<file path="src/rtl/dcache_pkg.sv">
// Shared types and geometry helpers for the 2-way set-associative data cache.
package dcache_pkg;

  typedef enum logic [1:0] {IDLE, WRITEBACK, FETCH} state_t;

  localparam int WAYS = 2;

  function automatic int calc_tag_w(input int addr_w, input int index_w, input int offset_w);
    return addr_w - index_w - offset_w;
  endfunction

  function automatic int calc_block_w(input int data_w, input int offset_w);
    return data_w << offset_w;
  endfunction

  function automatic int calc_sets(input int index_w);
    return 1 << index_w;
  endfunction

  function automatic logic [31:0] field_mask(input int width);
    return (32'd1 << width) - 32'd1;
  endfunction

  // Field extractors work on a zero-extended address; callers size-cast the result.
  function automatic logic [31:0] addr_offset(input logic [31:0] addr, input int offset_w);
    return addr & field_mask(offset_w);
  endfunction

  function automatic logic [31:0] addr_index(input logic [31:0] addr, input int offset_w,
                                             input int index_w);
    return (addr >> offset_w) & field_mask(index_w);
  endfunction

  function automatic logic [31:0] addr_tag(input logic [31:0] addr, input int offset_w,
                                           input int index_w, input int tag_w);
    return (addr >> (offset_w + index_w)) & field_mask(tag_w);
  endfunction

endpackage

</file>
<file path="src/rtl/dcache_way.sv">
// One way of the cache: per-set tag/valid/dirty/data storage with combinational lookup.
module dcache_way
  import dcache_pkg::*;
#(
  parameter int TAG_W    = 4,
  parameter int DATA_W   = 8,
  parameter int OFFSET_W = 2,
  parameter int INDEX_W  = 2
) (
  input  logic                                  clock,
  input  logic                                  reset,
  input  logic [INDEX_W-1:0]                    index,
  input  logic [OFFSET_W-1:0]                   offset,
  input  logic [TAG_W-1:0]                      tag,
  input  logic                                  word_we,
  input  logic [DATA_W-1:0]                     word_data,
  input  logic                                  fill_en,
  input  logic [calc_block_w(DATA_W, OFFSET_W)-1:0] fill_line,
  output logic                                  hit,
  output logic                                  valid,
  output logic                                  dirty,
  output logic [TAG_W-1:0]                      line_tag,
  output logic [DATA_W-1:0]                     word,
  output logic [calc_block_w(DATA_W, OFFSET_W)-1:0] line
);

  localparam int BLOCK_W = calc_block_w(DATA_W, OFFSET_W);
  localparam int SETS    = calc_sets(INDEX_W);

  logic [SETS-1:0]    valid_q;
  logic [SETS-1:0]    dirty_q;
  logic [TAG_W-1:0]   tag_q  [SETS];
  logic [BLOCK_W-1:0] data_q [SETS];

  always_ff @(posedge clock) begin
    if (reset) begin
      valid_q <= '0;
      dirty_q <= '0;
    end else if (fill_en) begin
      valid_q[index] <= 1'b1;
      dirty_q[index] <= 1'b0;
    end else if (word_we) begin
      dirty_q[index] <= 1'b1;
    end
  end

  // Tags and data are not reset: valid gates every use of them.
  always_ff @(posedge clock) begin
    if (fill_en) begin
      tag_q[index]  <= tag;
      data_q[index] <= fill_line;
    end else if (word_we) begin
      data_q[index][int'(offset)*DATA_W +: DATA_W] <= word_data;
    end
  end

  assign valid    = valid_q[index];
  assign dirty    = dirty_q[index];
  assign line_tag = tag_q[index];
  assign line     = data_q[index];
  assign word     = line[int'(offset)*DATA_W +: DATA_W];
  assign hit      = valid && (tag_q[index] == tag);

endmodule

</file>
<file path="src/rtl/dcache_2way.sv">
// 2-way set-associative write-back/write-allocate data cache with per-set LRU
// replacement and saturating hit/miss counters.
module dcache_2way
  import dcache_pkg::*;
#(
  parameter int ADDR_W   = 8,
  parameter int DATA_W   = 8,
  parameter int OFFSET_W = 2,
  parameter int INDEX_W  = 2,
  parameter int CNT_W    = 16
) (
  input  logic                         clock,
  input  logic                         reset,
  input  logic                         read,
  input  logic                         write,
  input  logic [ADDR_W-1:0]            address,
  input  logic [DATA_W-1:0]            writedata,
  output logic [DATA_W-1:0]            readdata,
  output logic                         busywait,
  output logic                         mem_read,
  output logic                         mem_write,
  output logic [ADDR_W-OFFSET_W-1:0]   mem_address,
  output logic [(DATA_W<<OFFSET_W)-1:0] mem_writedata,
  input  logic [(DATA_W<<OFFSET_W)-1:0] mem_readdata,
  input  logic                         mem_busywait,
  output logic [CNT_W-1:0]             hit_count,
  output logic [CNT_W-1:0]             miss_count
);

  localparam int TAG_W   = calc_tag_w(ADDR_W, INDEX_W, OFFSET_W);
  localparam int BLOCK_W = calc_block_w(DATA_W, OFFSET_W);
  localparam int SETS    = calc_sets(INDEX_W);

  state_t state, state_next;

  logic [TAG_W-1:0]    req_tag;
  logic [INDEX_W-1:0]  req_index;
  logic [OFFSET_W-1:0] req_offset;
  logic                request;
  logic                hit;
  logic                hit_way;
  logic                victim_sel;
  logic                victim_q;
  logic                missed_q;
  logic [SETS-1:0]     lru_q;

  logic [WAYS-1:0]     way_hit, way_valid, way_dirty, way_we, way_fill;
  logic [TAG_W-1:0]    way_tag  [WAYS];
  logic [DATA_W-1:0]   way_word [WAYS];
  logic [BLOCK_W-1:0]  way_line [WAYS];

  assign req_tag    = TAG_W'(addr_tag(32'(address), OFFSET_W, INDEX_W, TAG_W));
  assign req_index  = INDEX_W'(addr_index(32'(address), OFFSET_W, INDEX_W));
  assign req_offset = OFFSET_W'(addr_offset(32'(address), OFFSET_W));

  assign request = read | write;
  assign hit     = |way_hit;
  assign hit_way = way_hit[1];

  // Fill an empty way first (way 0 preferred); otherwise evict the least recently used.
  assign victim_sel = !way_valid[0] ? 1'b0 :
                      !way_valid[1] ? 1'b1 : lru_q[req_index];

  for (genvar w = 0; w < WAYS; w++) begin : g_way
    dcache_way #(
      .TAG_W    (TAG_W),
      .DATA_W   (DATA_W),
      .OFFSET_W (OFFSET_W),
      .INDEX_W  (INDEX_W)
    ) u_way (
      .clock     (clock),
      .reset     (reset),
      .index     (req_index),
      .offset    (req_offset),
      .tag       (req_tag),
      .word_we   (way_we[w]),
      .word_data (writedata),
      .fill_en   (way_fill[w]),
      .fill_line (mem_readdata),
      .hit       (way_hit[w]),
      .valid     (way_valid[w]),
      .dirty     (way_dirty[w]),
      .line_tag  (way_tag[w]),
      .word      (way_word[w]),
      .line      (way_line[w])
    );
  end

  always_comb begin
    way_we   = '0;
    way_fill = '0;
    if (state == IDLE && write) way_we = way_hit;
    if (state == FETCH && !mem_busywait && !reset) way_fill[victim_q] = 1'b1;
  end

  assign readdata = (read && hit) ? way_word[hit_way] : '0;

  always_comb begin
    state_next    = state;
    busywait      = 1'b1;
    mem_read      = 1'b0;
    mem_write     = 1'b0;
    mem_address   = '0;
    mem_writedata = '0;
    case (state)
      IDLE: begin
        busywait = request && !hit;
        if (request && !hit)
          state_next = (way_valid[victim_sel] && way_dirty[victim_sel]) ? WRITEBACK : FETCH;
      end
      WRITEBACK: begin
        mem_write     = 1'b1;
        mem_address   = {way_tag[victim_q], req_index};
        mem_writedata = way_line[victim_q];
        if (!mem_busywait) state_next = FETCH;
      end
      FETCH: begin
        mem_read    = 1'b1;
        mem_address = address[ADDR_W-1:OFFSET_W];
        if (!mem_busywait) state_next = IDLE;
      end
      default: state_next = IDLE;
    endcase
  end

  always_ff @(posedge clock) begin
    if (reset) begin
      state      <= IDLE;
      lru_q      <= '0;
      victim_q   <= 1'b0;
      missed_q   <= 1'b0;
      hit_count  <= '0;
      miss_count <= '0;
    end else begin
      state <= state_next;
      if (state == IDLE && request) begin
        if (hit) begin
          lru_q[req_index] <= ~hit_way;
          missed_q         <= 1'b0;
          // The completion of a refilled request is not a fresh hit.
          if (!missed_q && hit_count != '1) hit_count <= hit_count + 1'b1;
        end else begin
          victim_q <= victim_sel;
          missed_q <= 1'b1;
          if (miss_count != '1) miss_count <= miss_count + 1'b1;
        end
      end
    end
  end

endmodule

</file>
<file path="config.mk">
export PLATFORM = asap7
export DESIGN_NAME = dcache_2way
export DESIGN_NICKNAME = d
export VERILOG_FILES = /design/src/rtl/dcache_pkg.sv /design/src/rtl/dcache_way.sv /design/src/rtl/dcache_2way.sv
export SDC_FILE = /design/constraint.sdc
export NUM_CORES = 1
export LEC_CHECK = 0
export BUFFER_PORTS_ARGS = -buffer_cell BUFx2_ASAP7_75t_R
export CORE_ASPECT_RATIO = 0.8
export CORE_MARGIN = 1
export CORE_UTILIZATION = 50
export CORNER = BC
export DETAILED_ROUTE_END_ITERATION = 10
export GPL_TIMING_DRIVEN = 1
export PLACE_DENSITY = 0.7
export SETUP_SLACK_MARGIN = 20.0
export SYNTH_ARGS = -nofsm -noshare
export SYNTH_HDL_FRONTEND = slang
export SYNTH_SLANG_ARGS = --single-unit
</file>
<file path="constraint.sdc">
# times in ps, capacitances in fF
create_clock -name clock -period 385 [get_ports clock]
set_input_delay 77 -clock clock [delete_from_list [all_inputs] [get_ports clock]]
set_output_delay 77 -clock clock [all_outputs]
set_load 0.5 [all_outputs]
</file>
==> flow_metrics.py, run 1 <==
metrics = {
    "outcome": {
        "status": "complete, but fails checks",
        "violations": "setup timing",
    },
    "floorplan": {
        "io_pins": 134,
        "die_w_um": 27.36,
        "die_y_um": 22.28,
        "start_util_pct": 50.82,
        "num_rows": 74,
        "core_sq_um": 506.0,
        "dieArea_sq_um": 609.6,
    },
    "power": {
        "power_leakage_nw": 185.9,
        "powerDensity_nw_per_um2": 14150,
        "max-vdd-ir-drop_mv": 6.119,
    },
    "drt": {
        "drtPass1Iterations": 4,
        "antenna_left": 0,
        "drt_iter0_markers": 388,
        "vias_per_cell": 9.088,
        "wl_per_cell_um": 3.180,
        "m2_length_um": 2582,
        "route.m4.wl_um": 912,
        "wl_m3_um": 3084,
        "via_count": 19330,
        "wirelength_um": 6764,
        "remaining_drc_errors": 0,
    },
    "clock_network": {
        "ctsHoldBuffers": 0,
        "clk_pin_slew_ps": 15,
        "clkSinkCount": 344,
        "cts_max_level": 1,
        "cts_max_path_buffers": 3,
        "cts_buffers": 19,
        "clock_latency_ps": 69,
        "tritoncts": "built",
        "root_buffer": "BUFx8",
    },
    "sta": {
        "slew_headroom_pct": 47.61,
        "setup_viol": 8,
        "holdWs_ps": 28.36,
        "rsz0062_at_grt": "true",
        "maxSlewViolCount": 0,
        "post-route-period-util_pct": 102.9,
        "setup_slack_ps": -11.35,
        "hold_viol_final": 0,
        "fmax_ghz": 2.523,
        "finClkSkew_ps": 7.407,
        "setup_tns_ps": -69.29,
        "min_period_ps": 396.3,
        "worstMarginPinSlew_ps": 167.7,
    },
    "critical_path": {
        "worstSetupPathType": "in2out",
        "arrival_ps": 319,
        "crit_path_end_kind": "primary output",
        "crit_chain": "BUFx12f, BUFx12f, BUFx6f, BUFx3, NAND2x1, OA211x2, AOI21x1, OR5x1, BUFx6f, OR3x1, OA211x2, BUFx3",
        "ff2ff_path_depth": 12,
        "crit_fanout": 17,
        "max_stage_delay_ps": 46,
        "timing.rr.end": "hit_count[4]",
        "path_delay_family": "buffers and inverters",
        "r2r_slack_ps": 74,
        "crit_slowest_cell": "OR5x1",
        "cp.buffers_inverters": 6,
        "worstSetupStartpoint": "address[2]",
        "reg2reg_from": "g_way[1].u_way.tag_q[3][0]",
        "required_ps": 308,
        "startpoint_type": "primary input",
    },
    "hold_path": {
        "min_from": "mem_readdata[19]",
        "hold_path_depth": 3,
        "hold_path_end": "g_way[1].u_way.data_q[1][19]",
        "min_path_type": "in2reg",
    },
    "grt": {
        "grt_first_pass_wirelength_um": 9903,
        "grt.total_usage_pct": 12.89,
        "grt_max_degree": 65,
        "grt_pass1_vias": 16490,
        "grt_overflow": 0,
    },
    "place": {
        "gp_congestion": 0.6060,
        "dp_hpwl_um": 4691,
        "numPortBuffers": 133,
    },
    "synthesis": {
        "synth_commonest_cells": "DFFHQNx1, OAI22x1, OA211x2",
        "yosys_warnings": 1,
        "seq_area_frac_synth_pct": 39.01,
        "synth.largest_area_cell": "DFFHQNx1",
        "postSynthCellCount": 1868,
        "ys_ff_latch": 344,
        "syn_avg_cell_area_sq_um": 0.1377,
        "synth_area_leaders": "DFFHQNx1, OAI22x1, OA211x2",
        "synth_fp_nets": 1921,
        "syn_area_sq_um": 257.2,
        "yosysMostFrequentCell": "DFFHQNx1",
        "synth_flop_cell": "DFFHQNx1",
        "synth_top_area_share_pct": 39.01,
        "yosysUniqueCellTypes": 34,
        "async_flop_share_pct": 0,
    },
    "cells_and_area": {
        "area_delta_synth_final_pct": 7.603,
        "nets": 1985,
        "diodes": 0,
        "n_fill_cell": 2494,
        "drive_above_1_share_pct": 34.36,
    },
    "run": {
        "cap_violations": 0,
    },
}
## where the power goes
| part | internal (mW) | switching, mW | total, mW |
|---|---|---|---|
| combinational | 0.450 | 0.394 | 0.844 |
| clock | 0.528 | 0.485 | 1.01 |
| sequential | 1.82 | 0.234 | 2.06 |
## flip-flops by register name, indices dropped and copies added (netlist names)
register and flops:
missed_q 1, victim_q 1, g_way.u_way.dirty_q 8, g_way.u_way.valid_q 8, hit_count 16, miss_count 16, state 2, g_way.u_way.tag_q 32
g_way.u_way.data_q 256, lru_q 4
## final cells by class
class / instances / area (sq um) / area share (%)
Tap cell: 186 / 5.424 / 1.960
Sequential cell: 344 / 100.3 / 36.25
Multi-Input combinational cell: 1194 / 135.2 / 48.85
Clock buffer: 27 / 7.173 / 2.592
Clock inverter: 3 / 0.4957 / 0.1791
Inverter: 139 / 6.138 / 2.218
Timing Repair Buffer: 234 / 21.99 / 7.946
## worst reg2reg max path, stage by stage, from the launching register on
cell and delay (ps):
DFFHQNx1 41, NAND2x1 7, OA211x2 27, AO21x1 20, XOR2x2 20, OR5x1 45, BUFx3 23, BUFx6f 13
BUFx3 16, AOI21x1 26, BUFx6f 23, AND4x1 24, OA21x2 16
## how the worst max path moves through the flow
stage	cells after the start	endpoint	slack, ps
4_1_cts	9	readdata[7]	-6
5_1_grt	9	readdata[1]	-12
3_5_place_dp	12	readdata[2]	-8
6_report	12	readdata[7]	-11
3_3_place_gp	12	readdata[2]	-9
2_1_floorplan	11	readdata[1]	21
## through the flow
stage / worst slack (ps) / total power, mW / cells / util, % / cell area [sq um]
after floorplan: 20.68 / 2.790 / 1868 / - / 257.3
after detailed placement: -7.546 / 2.926 / 2082 / 52.58 / 266.1
after global routing: -12.27 / 3.995 / 2127 / 54.69 / 276.7
final: -11.35 / 3.915 / 2127 / 54.69 / 276.7
after global placement: -9.304 / 2.918 / 2082 / 52.58 / 266.1
after CTS: -5.575 / 3.902 / 2118 / 54.35 / 275.0
## metal layers
layer | global-route usage (%) | up-vias | share of wire (%)
M1 | - | 6855 | -
M6 | 0 | 0 | 0
M4 | 3.748 | 176 | 13
M7 | 0 | - | 0
M3 | 24.21 | 1553 | 46
M2 | 32.95 | 10750 | 38
M5 | 2.172 | 2 | 2.7
## cells by family after synthesis
logic type / count (synthesis) / share of synthesized area (%)
compound gates: 761 / 36.71
xor+xnor: 17 / 1.072
buf+inv: 330 / 8.612
flops: 344 / 39.01
simple gates: 416 / 14.60
## cell usage in the layout (no fill, tap or decap), types with 51 or more instances in the layout
cell type	n
AND3x1	51
AO21x1	98
AOI22x1	64
BUFx2	126
BUFx3	67
DFFHQNx1	344
INVx1	137
NAND2x1	119
OA211x2	170
OA21x2	77
OAI21x1	67
OAI22x1	256
OR2x2	105
OR3x1	65
## repair_timing
action                     CTS  global route
setup endpoints to repair   12            13
resized for setup           20            15
setup buffers                6             9
pin swaps                   11             8
Note: power is estimated with default switching activity, not from simulation.
==> run 2, diff against run 1 <==
Settings changed: PLACE_DENSITY 0.7 to not set, PLACE_DENSITY_LB_ADDON set to 0.15.
==> flow_metrics.py, run 2 (synthesized netlist as in run 1, its figures left out) <==
metrics = {
    "hold_path": {
        "min_path_type": "in2reg",
        "min_from": "mem_readdata[29]",
        "hold_path_end": "g_way[0].u_way.data_q[3][29]",
        "hold_path_depth": 3,
    },
    "sta": {
        "slew_headroom_pct": 41.90,
        "setup_slack_ps": -3.424,
        "rsz0062_at_grt": "true",
        "setup_viol": 2,
        "finClkSkew_ps": 6.672,
        "hold_viol_final": 0,
        "min_period_ps": 388.4,
        "worstMarginPinSlew_ps": 185.9,
        "fmax_ghz": 2.575,
        "post-route-period-util_pct": 100.9,
        "maxSlewViolCount": 0,
    },
    "outcome": {
        "violations": "setup timing",
        "status": "complete, but fails checks",
    },
    "critical_path": {
        "reg2reg_from": "g_way[1].u_way.tag_q[1][3]",
        "startpoint_type": "primary input",
        "crit_path_end_kind": "primary output",
        "timing.rr.end": "g_way[1].u_way.data_q[0][19]",
        "arrival_ps": 311,
        "required_ps": 308,
        "ff2ff_path_depth": 13,
        "worstSetupPathType": "in2out",
        "crit_fanout": 35,
        "r2r_slack_ps": 47,
    },
    "grt": {
        "grt_max_degree": 65,
        "grt.total_usage_pct": 13.18,
        "grt_pass1_vias": 16610,
        "grt_overflow": 0,
        "grt_first_pass_wirelength_um": 10040,
    },
    "clock_network": {
        "ctsHoldBuffers": 0,
        "cts_max_path_buffers": 3,
        "root_buffer": "BUFx8",
        "clock_latency_ps": 69,
        "clk_pin_slew_ps": 18,
        "tritoncts": "built",
        "cts_buffers": 18,
        "clkSinkCount": 344,
        "cts_max_level": 1,
    },
    "cells_and_area": {
        "final_cell_mix": "DFFHQNx1, OAI22x1, OA211x2, INVx1, BUFx2",
        "n_fill_cell": 2546,
        "layout_commonest_cell": "DFFHQNx1",
        "nets": 2006,
        "diodes": 0,
        "largest_register": "g_way.u_way.data_q",
        "area_delta_synth_final_pct": 8.941,
        "reg_top3": "g_way.u_way.data_q (256), g_way.u_way.tag_q (32)",
        "drive_above_1_share_pct": 35.57,
        "largest_reg_flops": 256,
        "final_util_pct": 55.37,
    },
    "power": {
        "powerDensity_nw_per_um2": 14200,
        "power_leakage_nw": 188.7,
        "max-vdd-ir-drop_mv": 4.625,
    },
    "place": {
        "numPortBuffers": 133,
        "dp_hpwl_um": 4755,
        "pre_cts_ws_ps": -2.784,
        "gp_congestion": 0.6014,
    },
    "run": {
        "cap_violations": 0,
    },
    "drt": {
        "drt_iter0_markers": 363,
        "drtPass1Iterations": 4,
        "antenna_left": 0,
        "wirelength_um": 6854,
        "remaining_drc_errors": 0,
        "via_count": 19140,
        "vias_per_cell": 8.896,
        "wl_per_cell_um": 3.186,
    },
    "floorplan": {
        "io_pins": 134,
        "dieArea_sq_um": 609.6,
        "core_sq_um": 506.0,
        "die_y_um": 22.28,
        "start_util_pct": 50.82,
        "die_w_um": 27.36,
        "num_rows": 74,
    },
}
## run 2: cell types whose count changed in the layout (fill, tap and decap cells not counted), sizes merged
| cell | change |
|---|---|
| AND5 | +1 |
| BUF | +24 |
| CKINVDC | -1 |
## run 2: layout make-up
class | count | area [sq um] | area share, %
clock inverters | 2 | 0.1458 | 0.05204
clock buffers | 30 | 7.961 | 2.842
well taps | 186 | 5.424 | 1.936
repair buffers | 255 | 24.55 | 8.764
multi-input cells | 1195 | 135.6 | 48.42
inverters | 139 | 6.124 | 2.186
flip-flops and latches | 344 | 100.3 | 35.81
## run 2: critical path: stages
cell and delay, ps:
BUFx12f 12, BUFx12f 15, BUFx12f 13, BUFx10 22
OR2x2 24, OAI21x1 9, AO21x1 25, OA211x2 29
OR3x1 21, OA211x2 26, BUFx3 13
## run 2: repair_timing
| action | CTS | global route |
|---|---|---|
| cloned | 2 | 0 |
| endpoints found under the hold margin | 0 | 0 |
| setup endpoints to repair | 11 | 13 |
| setup buffers | 14 | 2 |
| pin swaps | 4 | 4 |
| gates resized for setup | 25 | 15 |
## run 2: worst max-delay path by stage
stage,startpoint,to,slack (ps),cells past startpoint
finish,address[2],readdata[4],-3,11
CTS,g_way[1].u_way.tag_q[1][3],readdata[2],0.1,9
global route,g_way[1].u_way.tag_q[3][2],readdata[5],-8,9
global placement,address[2],readdata[0],-2,12
detailed placement,address[2],readdata[6],-3,12
floorplan,address[2],readdata[1],21,11
## run 2: layer usage
layer / GRT usage [%] / wire length [um] / vias up
M1: - / - / 6905
M2: 32.81 / 2651 / 10730
M3: 25.33 / 3191 / 1335
M4: 4.222 / 841 / 167
M5: 2.061 / 168 / 2
M6: 0 / 1 / 0
M7: 0 / 0 / -
## run 2: where the power goes
group	total (mW)	switching, mW	internal [mW]
clock network	1.06	0.483	0.582
registers	2.05	0.229	1.82
logic	0.861	0.399	0.462
total	3.98	1.11	2.87
## run 2: stage by stage
| stage | cell area, sq um | cells | total power, mW | hold WS, ps | TNS, ps |
|---|---|---|---|---|---|
| floorplan | 257.3 | 1868 | 2.790 | 33.88 | 0 |
| global placement | 268.1 | 2101 | 2.926 | 34.71 | -6.581 |
| detailed placement | 268.1 | 2101 | 2.934 | 35.00 | -8.130 |
| CTS | 279.4 | 2149 | 3.972 | 27.70 | 0 |
| global route | 280.2 | 2151 | 4.064 | 27.13 | -54.11 |
| finish | 280.2 | 2151 | 3.977 | 27.87 | -4.379 |
==> run 3, diff against run 2 <==
Settings changed: CORE_ASPECT_RATIO 0.8 to 1.4.
==> flow_metrics.py, run 3 (synthesized netlist as in run 1, its figures left out) <==
metrics = {
    "hold_path": {
        "min_path_type": "in2reg",
        "hold_path_end": "g_way[0].u_way.data_q[2][7]",
        "min_from": "mem_readdata[7]",
        "hold_path_depth": 3,
    },
    "cells_and_area": {
        "diodes": 0,
        "largest_reg_flops": 256,
        "layout_commonest_cell": "DFFHQNx1",
        "area_delta_synth_final_pct": 8.465,
        "nets": 2002,
        "final_util_pct": 54.59,
        "reg_top3": "g_way.u_way.data_q (256), g_way.u_way.tag_q (32)",
        "final_cell_mix": "DFFHQNx1, OAI22x1, OA211x2, INVx1, BUFx2",
        "regArea_sq_um": 100.3,
        "drive_above_1_share_pct": 35.08,
        "n_fill_cell": 2658,
        "multi_input_area_sq_um": 135.4,
        "largest_register": "g_way.u_way.data_q",
    },
    "critical_path": {
        "reg2reg_from": "g_way[1].u_way.tag_q[3][0]",
        "required_ps": 308,
        "arrival_ps": 309,
        "ff2ff_path_depth": 14,
        "timing.rr.end": "g_way[1].u_way.data_q[0][16]",
        "r2r_slack_ps": 44,
        "crit_path_end_kind": "primary output",
        "startpoint_type": "primary input",
        "crit_fanout": 11,
        "worstSetupPathType": "in2out",
    },
    "sta": {
        "fmax_ghz": 2.590,
        "worstMarginPinSlew_ps": 140.7,
        "finClkSkew_ps": 6.813,
        "setup_tns_ps": -1.041,
        "rsz0062_at_grt": "true",
        "hold_viol_final": 0,
        "setup_slack_ps": -1.041,
        "setup_viol": 1,
        "post-route-period-util_pct": 100.3,
        "min_period_ps": 386.0,
        "slew_headroom_pct": 56.04,
        "maxSlewViolCount": 0,
    },
    "power": {
        "pwr-share-seq_pct": 52.1,
        "p_sw_share_pct": 28.09,
        "p_total_mw": 3.946,
        "p_clk_share_pct": 26.4,
        "power_leakage_nw": 187.5,
        "powerDensity_nw_per_um2": 14150,
        "internal-power_mw": 2.837,
        "power_frac_comb_pct": 21.5,
        "switching_power_mw": 1.108,
        "max-vdd-ir-drop_mv": 4.692,
    },
    "place": {
        "dp_hpwl_um": 4953,
        "pre_cts_ws_ps": -1.914,
        "gp_congestion": 0.6189,
        "numPortBuffers": 133,
    },
    "clock_network": {
        "clk_pin_slew_ps": 16,
        "root_buffer": "BUFx8",
        "cts_max_path_buffers": 3,
        "cts_max_level": 1,
        "tritoncts": "built",
        "cts_buffers": 18,
        "clkSinkCount": 344,
        "ctsHoldBuffers": 0,
        "clock_latency_ps": 69,
    },
    "drt": {
        "vias_per_cell": 8.825,
        "via_count": 19050,
        "antenna_left": 0,
        "remaining_drc_errors": 0,
        "drtPass1Iterations": 5,
        "wirelength_um": 7098,
        "drt_iter0_markers": 456,
        "wl_per_cell_um": 3.288,
    },
    "floorplan": {
        "start_util_pct": 50.33,
        "io_pins": 134,
        "core_sq_um": 511.0,
        "dieArea_sq_um": 610.3,
        "die_y_um": 28.83,
        "die_w_um": 21.17,
        "num_rows": 99,
    },
    "outcome": {
        "violations": "setup timing",
        "status": "complete, but fails checks",
    },
    "grt": {
        "grt_max_degree": 65,
        "grt_pass1_vias": 16770,
        "grt_first_pass_wirelength_um": 10220,
        "grt_overflow": 0,
        "grt.total_usage_pct": 13.46,
    },
    "run": {
        "cap_violations": 0,
    },
}
## run 3: cell count changes in the layout (fill, tap and decap cells not counted), sizes merged
cell,previous run,this run
BUF,285,281
## run 3: worst max-delay path, cell delays in order
cell	delay, ps
BUFx2	13
BUFx3	20
OA211x2	31
AO21x2	20
XOR2x2	19
OR5x1	40
BUFx6f	19
OR3x1	21
OA211x2	28
BUFx3	14
## run 3: repair_timing
action,in CTS,in global routing
pin swaps,6,4
gates resized for setup,15,7
setup endpoints to repair,15,17
setup buffers,8,8
gates cloned,0,3
## run 3: power by group through the flow
stage               clock network, mW  registers [mW]  logic [mW]
global placement                    0            2.10       0.824
finish                           1.04            2.05       0.850
CTS                              1.05            2.06       0.839
floorplan                           0            2.08       0.710
global route                     1.08            2.07       0.882
detailed placement                  0            2.10       0.829
## run 3: area by class of cell
| cell class | instances | share of cell area, % |
|---|---|---|
| Timing Repair Buffer | 251 | 8.405 |
| Clock inverter | 2 | 0.06273 |
| Sequential cell | 344 | 35.96 |
| Tap cell | 198 | 2.070 |
| Inverter | 139 | 2.190 |
| Clock buffer | 30 | 2.770 |
| Multi-Input combinational cell | 1195 | 48.54 |
## run 3: how the worst max path moves through the flow
stage                                     startpoint           to  slack [ps]  cells after the start
after floorplan                           address[2]  readdata[1]          21                     11
after global placement                    address[2]  readdata[6]          -1                     11
after detailed placement                  address[2]  readdata[3]          -2                     11
after global routing      g_way[1].u_way.tag_q[3][0]  readdata[1]         -11                      9
after CTS                 g_way[1].u_way.tag_q[3][0]  readdata[1]          -3                      9
final                                     address[3]  readdata[7]          -1                     10
## run 3: per-layer routing
metal	part of all wire, %	wire length, um	track usage [%]	vias up
M1	-	-	-	6896
M2	34	2440	29.87	10750
M3	52	3714	29.87	1238
M4	10	708	2.309	166
M5	3.3	233	2.900	2
M6	0.014	1	0	0
M7	0	0	0	-
## run 3: stage by stage
step	hold slack, ps	std cells	area, sq um
after floorplan	33.88	1868	257.3
after global placement	34.83	2108	268.2
after detailed placement	35.01	2108	268.2
after CTS	25.90	2148	277.5
after global routing	27.90	2159	278.9
final	29.28	2159	278.9
